--- config.mk ---
export PLATFORM = ihp-sg13g2
export DESIGN_NAME = ifetch_axi
export DESIGN_NICKNAME = d
export VERILOG_FILES = /design/src/rtl/ifetch_axi.sv
export SDC_FILE = /design/constraint.sdc
export NUM_CORES = 1
export LEC_CHECK = 0
export ABC_CLOCK_PERIOD_IN_PS = 3990
export BUFFER_PORTS_ARGS = -buffer_cell sg13g2_buf_4
export CAP_MARGIN = 30
export CORE_AREA = 18 18 216 317
export DETAILED_ROUTE_END_ITERATION = 10
export DIE_AREA = 0 0 234 335
export PLACE_DENSITY_LB_ADDON = 0.3
export SETUP_SLACK_MARGIN = 0.5
export SLEW_MARGIN = 20
export SYNTH_ARGS = -nofsm -noshare
export SYNTH_HDL_FRONTEND = slang
export SYNTH_SLANG_ARGS = --single-unit
--- constraint.sdc ---
create_clock -name ACLK -period 3.99 [get_ports ACLK]
set_input_delay 0.9975 -clock ACLK [delete_from_list [all_inputs] [get_ports ACLK]]
set_output_delay 0.9975 -clock ACLK [all_outputs]
set_load 0.05 [all_outputs]
--- src/rtl/ifetch_axi.sv ---
// rtl/ifetch_axi.sv - single-outstanding AXI4 instruction fetcher feeding an instruction queue
// Redirect, start and hold_reset all flush the queue; an in-flight read is drained and discarded.
module ifetch_axi #(
   parameter int QDEPTH = 4
) (
   input  logic        ACLK,
   input  logic        ARESETN,
   input  logic        start,
   input  logic        hold_reset,
   input  logic [31:0] dram_base,
   input  logic [31:0] entry_pc,
   input  logic        redir_valid,
   input  logic [31:0] redir_pc,
   output logic [31:0] ARADDR,
   output logic        ARVALID,
   input  logic        ARREADY,
   output logic [7:0]  ARLEN,
   output logic [2:0]  ARSIZE,
   output logic [1:0]  ARBURST,
   input  logic [31:0] RDATA,
   input  logic [1:0]  RRESP,
   input  logic        RLAST,
   input  logic        RVALID,
   output logic        RREADY,
   output logic        inst_valid,
   input  logic        inst_ready,
   output logic [31:0] inst_pc,
   output logic [31:0] inst_data,
   output logic        inst_err,
   output logic [31:0] last_pc
);
   localparam int AW = $clog2(QDEPTH);
   localparam logic [AW:0] QFULL = (AW + 1)'(QDEPTH);

   typedef enum logic [2:0] {S_IDLE, S_ADDR, S_DATA, S_DRAIN, S_HALT} state_t;

   state_t        state_q, state_d;
   logic [31:0]   pc_q, pc_d;
   logic [31:0]   araddr_q, araddr_d;
   logic [31:0]   ar_pc_q, ar_pc_d;
   logic [31:0]   last_pc_q, last_pc_d;
   logic          run_q, run_d;
   logic          drain_pend_q, drain_pend_d;
   logic [AW-1:0] wr_ptr_q, wr_ptr_d;
   logic [AW-1:0] rd_ptr_q, rd_ptr_d;
   logic [AW:0]   count_q, count_d;

   logic [31:0]   mem_pc   [QDEPTH];
   logic [31:0]   mem_data [QDEPTH];
   logic          mem_err  [QDEPTH];

   logic          redir_any, flush, fetch_en, ar_hs, r_hs, pop, push, push_err;
   logic [31:0]   redir_tgt;
   logic          unused_rlast;

   // Every read is a single beat, so RLAST carries no information.
   assign unused_rlast = RLAST;

   assign ARLEN      = 8'd0;
   assign ARSIZE     = 3'b010;
   assign ARBURST    = 2'b01;
   assign ARVALID    = (state_q == S_ADDR);
   assign ARADDR     = araddr_q;
   assign RREADY     = (state_q == S_DATA) || (state_q == S_DRAIN);
   assign inst_valid = (count_q != '0);
   assign inst_pc    = inst_valid ? mem_pc[rd_ptr_q]   : 32'd0;
   assign inst_data  = inst_valid ? mem_data[rd_ptr_q] : 32'd0;
   assign inst_err   = inst_valid ? mem_err[rd_ptr_q]  : 1'b0;
   assign last_pc    = last_pc_q;

   always_comb begin
      redir_any    = redir_valid | start;
      redir_tgt    = redir_valid ? redir_pc : entry_pc;
      flush        = redir_any | hold_reset;
      fetch_en     = run_q & ~hold_reset;
      ar_hs        = ARVALID & ARREADY;
      r_hs         = RREADY & RVALID;
      pop          = inst_valid & inst_ready;
      push_err     = (RRESP != 2'b00);
      push         = 1'b0;
      state_d      = state_q;
      pc_d         = redir_any ? redir_tgt : pc_q;
      araddr_d     = araddr_q;
      ar_pc_d      = ar_pc_q;
      drain_pend_d = drain_pend_q;
      run_d        = hold_reset ? 1'b0 : (redir_any ? 1'b1 : run_q);

      case (state_q)
         S_IDLE: begin
            if (!flush && fetch_en && (count_q < QFULL)) begin
               state_d  = S_ADDR;
               araddr_d = (dram_base + pc_q) & 32'hFFFF_FFFC;
               ar_pc_d  = pc_q;
            end
         end
         S_ADDR: begin
            // A flush while ARVALID is up cannot retract the request; remember it and drain later.
            if (ar_hs) begin
               drain_pend_d = 1'b0;
               if (flush || drain_pend_q) begin
                  state_d = S_DRAIN;
               end else begin
                  state_d = S_DATA;
                  pc_d    = pc_q + 32'd4;
               end
            end else if (flush) begin
               drain_pend_d = 1'b1;
            end
         end
         S_DATA: begin
            if (r_hs) begin
               if (flush) begin
                  state_d = S_IDLE;
               end else begin
                  push    = 1'b1;
                  state_d = push_err ? S_HALT : S_IDLE;
               end
            end else if (flush) begin
               state_d = S_DRAIN;
            end
         end
         S_DRAIN: begin
            if (r_hs) state_d = S_IDLE;
         end
         S_HALT: begin
            if (flush) state_d = S_IDLE;
         end
         default: state_d = S_IDLE;
      endcase

      wr_ptr_d  = wr_ptr_q;
      rd_ptr_d  = rd_ptr_q;
      count_d   = count_q;
      last_pc_d = pop ? mem_pc[rd_ptr_q] : last_pc_q;
      if (flush) begin
         wr_ptr_d = '0;
         rd_ptr_d = '0;
         count_d  = '0;
      end else begin
         if (push) wr_ptr_d = wr_ptr_q + 1'b1;
         if (pop)  rd_ptr_d = rd_ptr_q + 1'b1;
         case ({push, pop})
            2'b10:   count_d = count_q + 1'b1;
            2'b01:   count_d = count_q - 1'b1;
            default: count_d = count_q;
         endcase
      end
   end

   always_ff @(posedge ACLK or negedge ARESETN) begin
      if (!ARESETN) begin
         state_q      <= S_IDLE;
         pc_q         <= 32'd0;
         araddr_q     <= 32'd0;
         ar_pc_q      <= 32'd0;
         last_pc_q    <= 32'd0;
         run_q        <= 1'b0;
         drain_pend_q <= 1'b0;
         wr_ptr_q     <= '0;
         rd_ptr_q     <= '0;
         count_q      <= '0;
      end else begin
         state_q      <= state_d;
         pc_q         <= pc_d;
         araddr_q     <= araddr_d;
         ar_pc_q      <= ar_pc_d;
         last_pc_q    <= last_pc_d;
         run_q        <= run_d;
         drain_pend_q <= drain_pend_d;
         wr_ptr_q     <= wr_ptr_d;
         rd_ptr_q     <= rd_ptr_d;
         count_q      <= count_d;
      end
   end

   // Storage is not reset; outputs are masked by inst_valid while the queue is empty.
   always_ff @(posedge ACLK) begin
      if (push) begin
         mem_pc[wr_ptr_q]   <= ar_pc_q;
         mem_data[wr_ptr_q] <= RDATA;
         mem_err[wr_ptr_q]  <= push_err;
      end
   end

endmodule

==> results.cfg, run 1 <==
[outcome]
status = finished clean

[sta]
finalSetupViolations = 0
grt_setup_unrepaired = no
fin_skew_ns = 0.008463
hold-worst-slack_ns = 0.2873
setup_tns_ns = 0
worst_slew_margin_rel_pct = 78.02
max_slew.worst_pin.slew_ns = 0.5510
timing.final.crit_share_pct = 72.36
period_minus_slack_ns = 2.887
timing_max_transition_violations_final = 0
pins_over_their_fanout_limit = 0
max_freq_ghz = 0.3463
final_hold_viol_count = 0

[power_and_ir_drop]
power-per-cell-area_mw_per_mm2 = 259.1
power.sequential.fraction_pct = 56.0
ir_worst_vdd_mv = 4.728
power_share_of_the_clock_group_pct = 30.8
net_load_switching_power_uw = 2267
combinationalPowerShare_pct = 13.2
leakagePower_uw = 1.245
internal_power_uw = 9238
switching_share_pct = 19.70

[critical_path]
worst-setup-path-type = primary input to flip-flop
cp-start-kind = primary input
worst_ep_required_time_ns = 4.14
crit_path_end_kind = flip-flop
crit_path_max_fanout = 6
cp.arrival_ns = 3.03

[logic_synthesis]
yosys.cell_types.count = 43
syn_inst = 1688
post-synth-top-area-fraction_pct = 53.34
synth_register_bits = 398
synth_largest_area_cell = dfrbpq_1
yosys_most_used_dff = dfrbpq_1
synth_area_leaders = dfrbpq_1 (53%), mux2_1 (16%), mux4_1 (6.8%)
synth.most_common_cell = dfrbpq_1
synth.top_cells.by_count = dfrbpq_1 (398), mux2_1 (319), buf_1 (152), o21ai_1 (103), nand2_1 (97)
syn_area_per_cell_um2 = 21.65
seq_area_frac_synth_pct = 53.34
yosysWarningCount = 1
netlist_area_mm2 = 0.03655

[clocking]
cts_hold_buf = 0
clock_tree.htree_level_count = 3
clk_latency_worst_skew_pair_ns = 0.28
cts_num_sinks = 398
cts_buffers = 59
cts.clk_slew.worst_paths_ns = 0.02
clock_tree.buffer_depth = 3
root_buffer_master = buf_16
post-cts-setup-buffer-count = 0
clock_tree_from_tritoncts = built
post_cts_resize_count = 0

[final_layout]
filler_cell_count = 2179
postLayoutCellArea_mm2 = 0.04441
num_antenna_cells = 0
multiInputGateArea_mm2 = 0.01476
post_route_cells_drive_above_1_share_pct = 15.93
seqCellArea_mm2 = 0.01950
finalNetCount = 2369
syn_to_final_growth_pct = 21.49

[drt]
post_drt_wl_per_cell_um = 31.30
route.vias.total = 13870
drt_iter0_drc = 828
post-route-drc-count = 0
finalWirelength_mm = 69.95
residual_antenna_violating_net_count_after_detailed_routing = 0
vias_per_inst = 6.204
drt-pass1-iter-count = 4

[hold_path]
holdCritPathClass = flip-flop to flip-flop

[job]
drv.max_cap_violation_count = 0

[placed_design]
gp_congestion = 0.5682
io_buffers = 267
postPlaceCellArea_mm2 = 0.04145
detailed_place_hpwl_mm = 53.55

[die]
die-area_mm2 = 0.07839
floorplan.die.width_um = 234
placementRows = 78
coreArea_mm2 = 0.05831
die_height_um = 335
well_tap_count = 0
io_pins = 284
starting_density_pct = 62.69

[global_routing]
grt.total_usage_pct = 11.53
overflow = 0
grt_pass1_wl_mm = 106.4
number_of_global_route_vias_before_repair = 14440
antenna_found_initial = 0
grt_start_max_net_pins = 9
sequential cells by signal, summed over array words and instances (netlist names):
name / count
ARADDR: 30
ar_pc_q: 32
drain_pend_q: 1
last_pc: 32
mem_pc: 128
mem_err: 4
mem_data: 128
pc_q: 32
rd_ptr_q: 2
state_q: 3
wr_ptr_q: 2
count_q: 3
run_q: 1
layer usage:
metal,vias up,wire (µm),track usage [%]
Metal4,4,2478,0.6382
Metal3,327,29550,17.25
Metal1,7081,-,-
Metal5,-,23,0
Metal2,6453,37900,29.56
placed cells by master, fill, tap and decap left out, drive strengths merged:
master	netlist	routed
or3	2	2
nand3	23	23
nor3	15	15
or2	12	12
a22oi	24	24
nand2	98	98
xnor2	41	41
a221oi	15	15
nand3b	5	5
buf	218	491
or4	4	4
nor2b	20	20
mux2	320	320
a21o	11	11
and4	7	7
nand2b	14	14
tielo	1	13
mux4	65	65
tiehi	1	262
o21ai	103	103
and2	83	83
and3	11	11
inv	27	28
xor2	28	28
nor2	55	55
a21oi	60	60
nor4	14	14
dfrbpq	398	398
nand4	13	13
final timing paths:
kind,start,to,slack (ns),cells past startpoint
worst max register to register,pc_q[5],ARADDR[31],1.53,12
worst min register to register,ARADDR[23],ARADDR[23],0.29,2
max in group asynchronous,ARESETN,last_pc[12],2.10,5
worst max-delay path,dram_base[0],ARADDR[31],1.10,12
worst min-delay path,ARADDR[23],ARADDR[23],0.29,2
min in group asynchronous,ARESETN,pc_q[21],1.08,2
critical path: stages:
cell      delay [ns]
buf_4           0.06
a21o_2          0.14
a21o_1          0.12
o21ai_1         0.16
a221oi_1        0.17
a221oi_1        0.45
o21ai_1         0.20
and3_1          0.18
nor4_1          0.17
nor4_2          0.12
mux2_1          0.16
nand4_1         0.10
power groups by stage:
stage               Sequential, µW  Combinational [µW]  Clock, µW
global route                  6490                1630       3690
CTS                           6450                1520       3560
global placement              6450                1470          0
finish                        6440                1520       3550
floorplan                     6530                 960          0
detailed placement            6480                1500          0
metrics by stage:
stage / instances / utilization (%) / total power (µW) / worst slack (ns)
floorplan: 1961 / - / 7491 / 1.244
global placement: 2169 / 71.09 / 7923 / 0.8069
detailed placement: 2169 / 71.09 / 7985 / 0.7407
CTS: 2235 / 76.16 / 11530 / 1.067
global route: 2235 / 76.16 / 11810 / 0.9135
finish: 2235 / 76.16 / 11510 / 1.103
layout make-up:
| cell class | instances | area share, % |
|---|---|---|
| timing repair buffer | 426 | 11.35 |
| clock inverter | 1 | 0.01634 |
| tie | 275 | 4.494 |
| inverter | 27 | 0.3514 |
| multi-input combinational | 1043 | 33.24 |
| clock buffer | 65 | 6.639 |
| sequential | 398 | 43.91 |
cells by family (layout without fill, tap and decap cells):
group	count (synthesis)	count (layout)	share of synthesized area (%)
AOI/OAI and AO/OA	213	213	5.771
xor gates and xnor gates	69	69	2.740
buffers and inverters	245	519	6.235
DFF	398	398	53.34
muxes	385	385	22.67
and+or+nand+nor	376	376	9.204
other	2	275	0.03971
Power figures use the tool's default switching activity.
==> inputs of run 2 (changes only) <==
ABC_CLOCK_PERIOD_IN_PS = 2400   (was 3990)
CORE_AREA = 18 18 236 347   (was 18 18 216 317)
DIE_AREA = 0 0 254 365   (was 0 0 234 335)
clock period = 2.4 ns   (was 3.99 ns; I/O delays follow)
==> run 2 against run 1 <==
Net effect:
- design area grew 5.6%
- count of clock-buffer cells in the layout did not move
- utilization fell by 9.8 points
- critical path type unchanged
- first-iteration DRC count decreased by 5.3%
==> results.cfg, run 2 (synthesis results as in run 1) <==
[clocking]
cts_hold_buf = 0
clock_tree.buffer_depth = 3
cts_num_sinks = 398
clock_tree_from_tritoncts = built
root_buffer_master = buf_16
clk_latency_worst_skew_pair_ns = 0.28
cts_buffers = 59
cts.clk_slew.worst_paths_ns = 0.02
clock_tree.htree_level_count = 3

[die]
floorplan.die.width_um = 254
coreArea_mm2 = 0.07069
placementRows = 86
starting_density_pct = 51.71
die_height_um = 365
io_pins = 284
well_tap_count = 0
die-area_mm2 = 0.09271

[drt]
route.metal4.wl_mm = 1.862
post-route-drc-count = 0
route.vias.total = 14030
drt-pass1-iter-count = 4
drt_iter0_drc = 784
residual_antenna_violating_net_count_after_detailed_routing = 0
metal2_length_mm = 38.69
finalWirelength_mm = 72.48
post_drt_wl_per_cell_um = 30.55
vias_per_inst = 5.913
routed-wl-metal3_mm = 31.92

[final_layout]
layout_common_cells = dfrbpq_1 (390), mux2_1 (319), tiehi (262)
largest_registers = mem_data: 128 flops, mem_pc: 128 flops
seqCellArea_mm2 = 0.01951
finalNetCount = 2506
syn_to_final_growth_pct = 28.30
fin_cells = 2372
layout.core_utilization_pct = 66.35
filler_cell_count = 3149
num_antenna_cells = 0
layout_commonest_cell = dfrbpq_1
post_route_cells_drive_above_1_share_pct = 20.28
multiInputGateArea_mm2 = 0.01490

[hold_path]
hold_depth = 2
min_delay_worst_endpoint = ARADDR[3]
holdCritStartpoint = ARADDR[3]
holdCritPathClass = flip-flop to flip-flop

[sta]
period_minus_slack_ns = 2.389
hold-worst-slack_ns = 0.2836
grt_setup_unrepaired = yes
fin_skew_ns = 0.007696
worst_slew_margin_rel_pct = 85.96
setup_tns_ns = 0
timing.final.crit_share_pct = 99.56
finalSetupViolations = 0
timing_max_transition_violations_final = 0
max_slew.worst_pin.slew_ns = 0.3519
max_freq_ghz = 0.4185
final_hold_viol_count = 0
pins_over_their_fanout_limit = 0

[critical_path]
r2r_setup_slk_ns = 0.16
worst_path_most_repeated_cell = buf_2
crit_path_max_fanout = 2
worst_ep_required_time_ns = 2.56
crit_path_end_kind = flip-flop
crit-reg2reg-launch = pc_q[0]
worst-setup-path-type = primary input to flip-flop
cp_top_family = buffers and inverters
count_of_buffering_cells_on_the_critical_path_with_inverters_included = 20
timing.critical_path.slowest_stage_cell = a21o_2
largest_stage_delay_worst_path_ns = 0.14
worst_r2r_endpoint = ARADDR[3]
cp-start-kind = primary input
worst_r2r_path_depth = 24
cp.arrival_ns = 2.55

[power_and_ir_drop]
power_share_of_the_clock_group_pct = 30.6
power-per-cell-area_mw_per_mm2 = 410.9
leakagePower_uw = 1.891
internal_power_uw = 15480
power.sequential.fraction_pct = 55.6
combinationalPowerShare_pct = 13.8
net_load_switching_power_uw = 3789
ir_worst_vdd_mv = 5.142
switching_share_pct = 19.66

[placed_design]
gp_congestion = 0.5518
io_buffers = 267
detailed_place_hpwl_mm = 55.78
post-place-cells = 2231

[outcome]
status = finished clean

[global_routing]
antenna_found_initial = 0
number_of_global_route_vias_before_repair = 14600
overflow = 0
grt_start_max_net_pins = 9
grt.total_usage_pct = 9.976
grt_pass1_wl_mm = 108.2

[job]
drv.max_cap_violation_count = 0
[run 2: cell count changes in the layout (fill, tap and decap cells not counted), sizes merged]
cell and change:
buf +137
[run 2: metrics by stage]
| step | cell area [µm²] | worst slack (ns) | total power (µW) |
|---|---|---|---|
| global placement | 42010 | -0.09583 | 13240 |
| global route | 46900 | -0.03196 | 19850 |
| finish | 46900 | 0.01058 | 19270 |
| CTS | 45900 | 0.2866 | 19280 |
| floorplan | 38600 | 0.06488 | 12460 |
| detailed placement | 42010 | -0.1110 | 13330 |
[run 2: power by group through the flow]
stage / sequential (µW) / combinational (µW) / clock (µW)
global route: 10800 / 2870 / 6180
global placement: 10700 / 2500 / 0
floorplan: 10900 / 1600 / 0
CTS: 10700 / 2590 / 5960
detailed placement: 10800 / 2540 / 0
finish: 10700 / 2670 / 5900
[run 2: worst max path at each step]
stage | startpoint | to | slack, ns | cells after the start
after floorplan | dram_base[0] | ARADDR[31] | 0.06 | 15
after global placement | dram_base[0] | ARADDR[14] | -0.1 | 14
after detailed placement | dram_base[0] | ARADDR[31] | -0.11 | 15
after CTS | dram_base[0] | ARADDR[31] | 0.29 | 15
after global routing | dram_base[0] | ARADDR[3] | -0.03 | 25
final | dram_base[0] | ARADDR[3] | 0.01 | 25
[run 2: layer usage]
metal | track usage [%] | vias up | part of all wire, %
Metal5 | 0 | - | 0
Metal4 | 0.1128 | 0 | 2.6
Metal3 | 15.75 | 267 | 44
Metal2 | 25.06 | 6383 | 53
Metal1 | - | 7375 | -
[run 2: layout make-up]
type                            instances  share of cell area (%)
Multi-Input combinational cell       1043                   31.78
Clock inverter                          1                 0.01548
Timing Repair Buffer                  563                   15.72
Tie cell                              275                   4.256
Sequential cell                       398                   41.61
Clock buffer                           65                   6.287
Inverter                               27                  0.3327
[run 2: timing repair]
| action | in CTS | in global routing |
|---|---|---|
| gates resized for setup | 85 | 104 |
| setup endpoints to repair | 86 | 160 |
| setup buffers | 43 | 32 |
| pin swaps | 28 | 46 |
[run 2: worst register-to-register path, stage by stage (launching register included)]
cell and delay, ns:
dfrbpq_1 0.22, a21o_2 0.16, a21o_1 0.12, o21ai_1 0.14, buf_1 0.11, buf_1 0.07
buf_1 0.07, buf_2 0.08, buf_2 0.06, buf_2 0.07, buf_2 0.07, buf_2 0.07
buf_2 0.06, buf_2 0.06, buf_2 0.06, buf_2 0.07, buf_2 0.07, buf_1 0.06
buf_1 0.06, buf_1 0.06, buf_1 0.07, buf_1 0.07, buf_2 0.08, xnor2_1 0.09
o21ai_1 0.07
==> inputs of run 3 (changes only) <==
ABC_AREA = 1   (was not set)
CORE_AREA = 18 18 234 344   (was 18 18 236 347)
CTS_CLUSTER_SIZE = 5   (was not set)
DIE_AREA = 0 0 252 362   (was 0 0 254 365)
PLACE_DENSITY = 0.84   (was not set)
PLACE_DENSITY_LB_ADDON = not set   (was 0.3)
==> run 3 against run 2 <==
Net effect:
- the flow now finishes with violations (fanout limit, setup timing)
- sequential power is 4% higher
- area after synthesis shrank 1.9%
- die area is 1.6% lower
- via count grew 58%
- register-to-register slack got worse by 0.62 ns
- utilization grew 11 points
- global-route usage up 3.7 points
- routed wire length is 48% higher
==> results.cfg, run 3 <==
[outcome]
status = finished, violations left
violations = fanout limit, setup timing

[logic_synthesis]
synthMuxAreaShare_pct = 0
synth_simple_gate_area_share_pct = 18.81
synth_compound_gate_area_share_pct = 17.51
seq_area_frac_synth_pct = 54.38
synth-xor-area-share_pct = 1.417
yosysWarningCount = 1
synth_largest_area_cell = dfrbpq_1
synth.top_cells.by_count = nand2_1 (463), dfrbpq_1 (398), o21ai_1 (376), a21oi_1 (266), inv_1 (247)
post-synth-top-area-fraction_pct = 54.38
synth_area_leaders = dfrbpq_1 (54%), o21ai_1 (9.5%), nand2_1 (9.4%)
netlist_area_mm2 = 0.03586
yosys_most_used_dff = dfrbpq_1
synth_register_bits = 398
synth_comb_area_leader = simple AND/OR/NAND/NOR gates
synth.most_common_cell = nand2_1
syn_area_per_cell_um2 = 14.88
syn_inst = 2410
yosys.cell_types.count = 29

[sta]
grt_setup_unrepaired = yes
hold-worst-slack_ns = 0.2844
max_freq_ghz = 0.3491
setup_tns_ns = -4.836
timing.final.crit_share_pct = 119.4
timing_max_transition_violations_final = 0
max_slew.worst_pin.slew_ns = 0.4018
final_hold_viol_count = 0
setup_ws_ns = -0.4647
pins_over_their_fanout_limit = 1
finalSetupViolations = 20
period_minus_slack_ns = 2.865
worst_slew_margin_rel_pct = 83.98
fin_skew_ns = 0.01173

[global_routing]
grt_pass1_wl_mm = 147.7
antenna_found_initial = 0
number_of_global_route_vias_before_repair = 20520
overflow = 0
grt.total_usage_pct = 13.70
grt_start_max_net_pins = 17

[clocking]
cts_buffers = 97
clock_tree.buffer_depth = 3
clock_tree.htree_level_count = 4
cts_hold_buf = 0
cts.clk_slew.worst_paths_ns = 0.02
clock_tree_from_tritoncts = built
clk_latency_worst_skew_pair_ns = 0.32
root_buffer_master = buf_16
cts_num_sinks = 398

[power_and_ir_drop]
power-per-cell-area_mw_per_mm2 = 466.0
ir_worst_vdd_mv = 13.35
report.power.total_uw = 25150
leakagePower_uw = 1.607

[critical_path]
crit_path_max_fanout = 2
crit_path_end_kind = flip-flop
cp.arrival_ns = 3.06
crit-reg2reg-launch = pc_q[2]
worst-setup-path-type = flip-flop to flip-flop
worst_path_most_repeated_cell = buf_1
timing.critical_path.slowest_stage_cell = dfrbpq_2
worst_r2r_path_depth = 35
cp-start-kind = flip-flop
largest_stage_delay_worst_path_ns = 0.19
worst_ep_required_time_ns = 2.59
worst_r2r_endpoint = pc_q[17]
r2r_setup_slk_ns = -0.46

[job]
drv.max_cap_violation_count = 0

[drt]
route.metal4.wl_mm = 13.41
residual_antenna_violating_net_count_after_detailed_routing = 0
vias_per_inst = 6.320
post_drt_wl_per_cell_um = 30.59
metal2_length_mm = 54.00
drt-pass1-iter-count = 5
route.vias.total = 22120
routed-wl-metal3_mm = 39.41
drt_iter0_drc = 2132
post-route-drc-count = 0
highest-signal-layer = Metal5
finalWirelength_mm = 107.1

[hold_path]
min_delay_worst_endpoint = ar_pc_q[9]
holdCritStartpoint = ar_pc_q[9]
hold_depth = 2
holdCritPathClass = flip-flop to flip-flop

[final_layout]
post_route_cells_drive_above_1_share_pct = 23.37
postLayoutCellArea_mm2 = 0.05396
syn_to_final_growth_pct = 50.49
largest_registers = mem_data: 128 flops, mem_pc: 128 flops
layout_common_cells = buf_1 (428), dfrbpq_1 (391), nand2_1 (380)
finalNetCount = 3633
layout_commonest_cell = buf_1
num_antenna_cells = 0
filler_cell_count = 2456

[die]
floorplan.die.width_um = 252
placementRows = 86
well_tap_count = 0
starting_density_pct = 51.18
die-area_mm2 = 0.09122
die_height_um = 362
io_pins = 284
coreArea_mm2 = 0.07006

[placed_design]
detailed_place_hpwl_mm = 61.26
io_buffers = 267
gp_congestion = 0.5739
postPlaceCellArea_mm2 = 0.04307
run 3: changes by cell type after synthesis, sizes merged, moves of 44 or more:
| cell | change |
|---|---|
| nand2 | +375 |
| mux2 | -320 |
| o21ai | +273 |
| inv | +230 |
| a21oi | +207 |
| nor2 | +138 |
| and2 | -83 |
| nand2b | +77 |
| mux4 | -65 |
| nand3 | +57 |
| buf | -44 |
run 3: area by class of cell:
| class | count | area [µm²] | area share [%] |
|---|---|---|---|
| clock buffer | 104 | 4451 | 8.248 |
| clock inverter | 1 | 7.258 | 0.01345 |
| inverter | 257 | 1510 | 2.797 |
| multi-input combinational | 1579 | 14440 | 26.76 |
| sequential | 398 | 19510 | 36.15 |
| tie | 275 | 1996 | 3.698 |
| timing repair buffer | 886 | 12050 | 22.33 |
run 3: worst max-delay path by stage:
| stage | start | endpoint | slack, ns | cells past startpoint |
|---|---|---|---|---|
| after floorplan | dram_base[1] | ARADDR[31] | 0.01 | 33 |
| after global placement | dram_base[0] | ARADDR[31] | -0.33 | 35 |
| final | pc_q[2] | pc_q[17] | -0.46 | 35 |
| after CTS | pc_q[3] | pc_q[24] | -0.11 | 32 |
| after global routing | pc_q[2] | pc_q[17] | -0.59 | 35 |
| after detailed placement | dram_base[0] | ARADDR[31] | -0.41 | 35 |
run 3: power breakdown:
group / total (µW) / switching, µW / internal [µW]
logic: 5670 / 3460 / 2210
clock network: 8410 / 2520 / 5890
registers: 11100 / 495 / 10600
run 3: what timing repair did:
action,CTS,global route
hold endpoints to repair,0,0
setup endpoints to repair,89,221
pin swaps,68,119
resized for setup,366,220
gates cloned,0,0
setup buffers,217,70
run 3: routing by layer:
metal	track usage, %	up-vias
Metal4	1.945	34
Metal3	18.44	1714
Metal1	-	10040
Metal2	36.69	10340
Metal5	0	-
run 3: worst max-delay path: cells and delay by family, from the launching register on:
family | cells | cell delay, ns
and+or+nand+nor | 15 | 1.20
buffers and inverters | 20 | 1.33
DFF | 1 | 0.19
run 3: cells by family after synthesis:
logic type,after synthesis
AND/OR/NAND/NOR,863
AO/OA/AOI/OAI,681
buffers and inverters,431
flip-flops,398
XOR/XNOR,35
other,2
run 3: per-stage QoR:
step	instances	worst slack (ns)	util, %
global placement	3108	-0.3290	61.48
finish	3500	-0.4647	77.02
detailed placement	3108	-0.4127	61.48
CTS	3430	-0.1126	73.63
floorplan	2683	0.01087	-
global route	3500	-0.5869	77.02
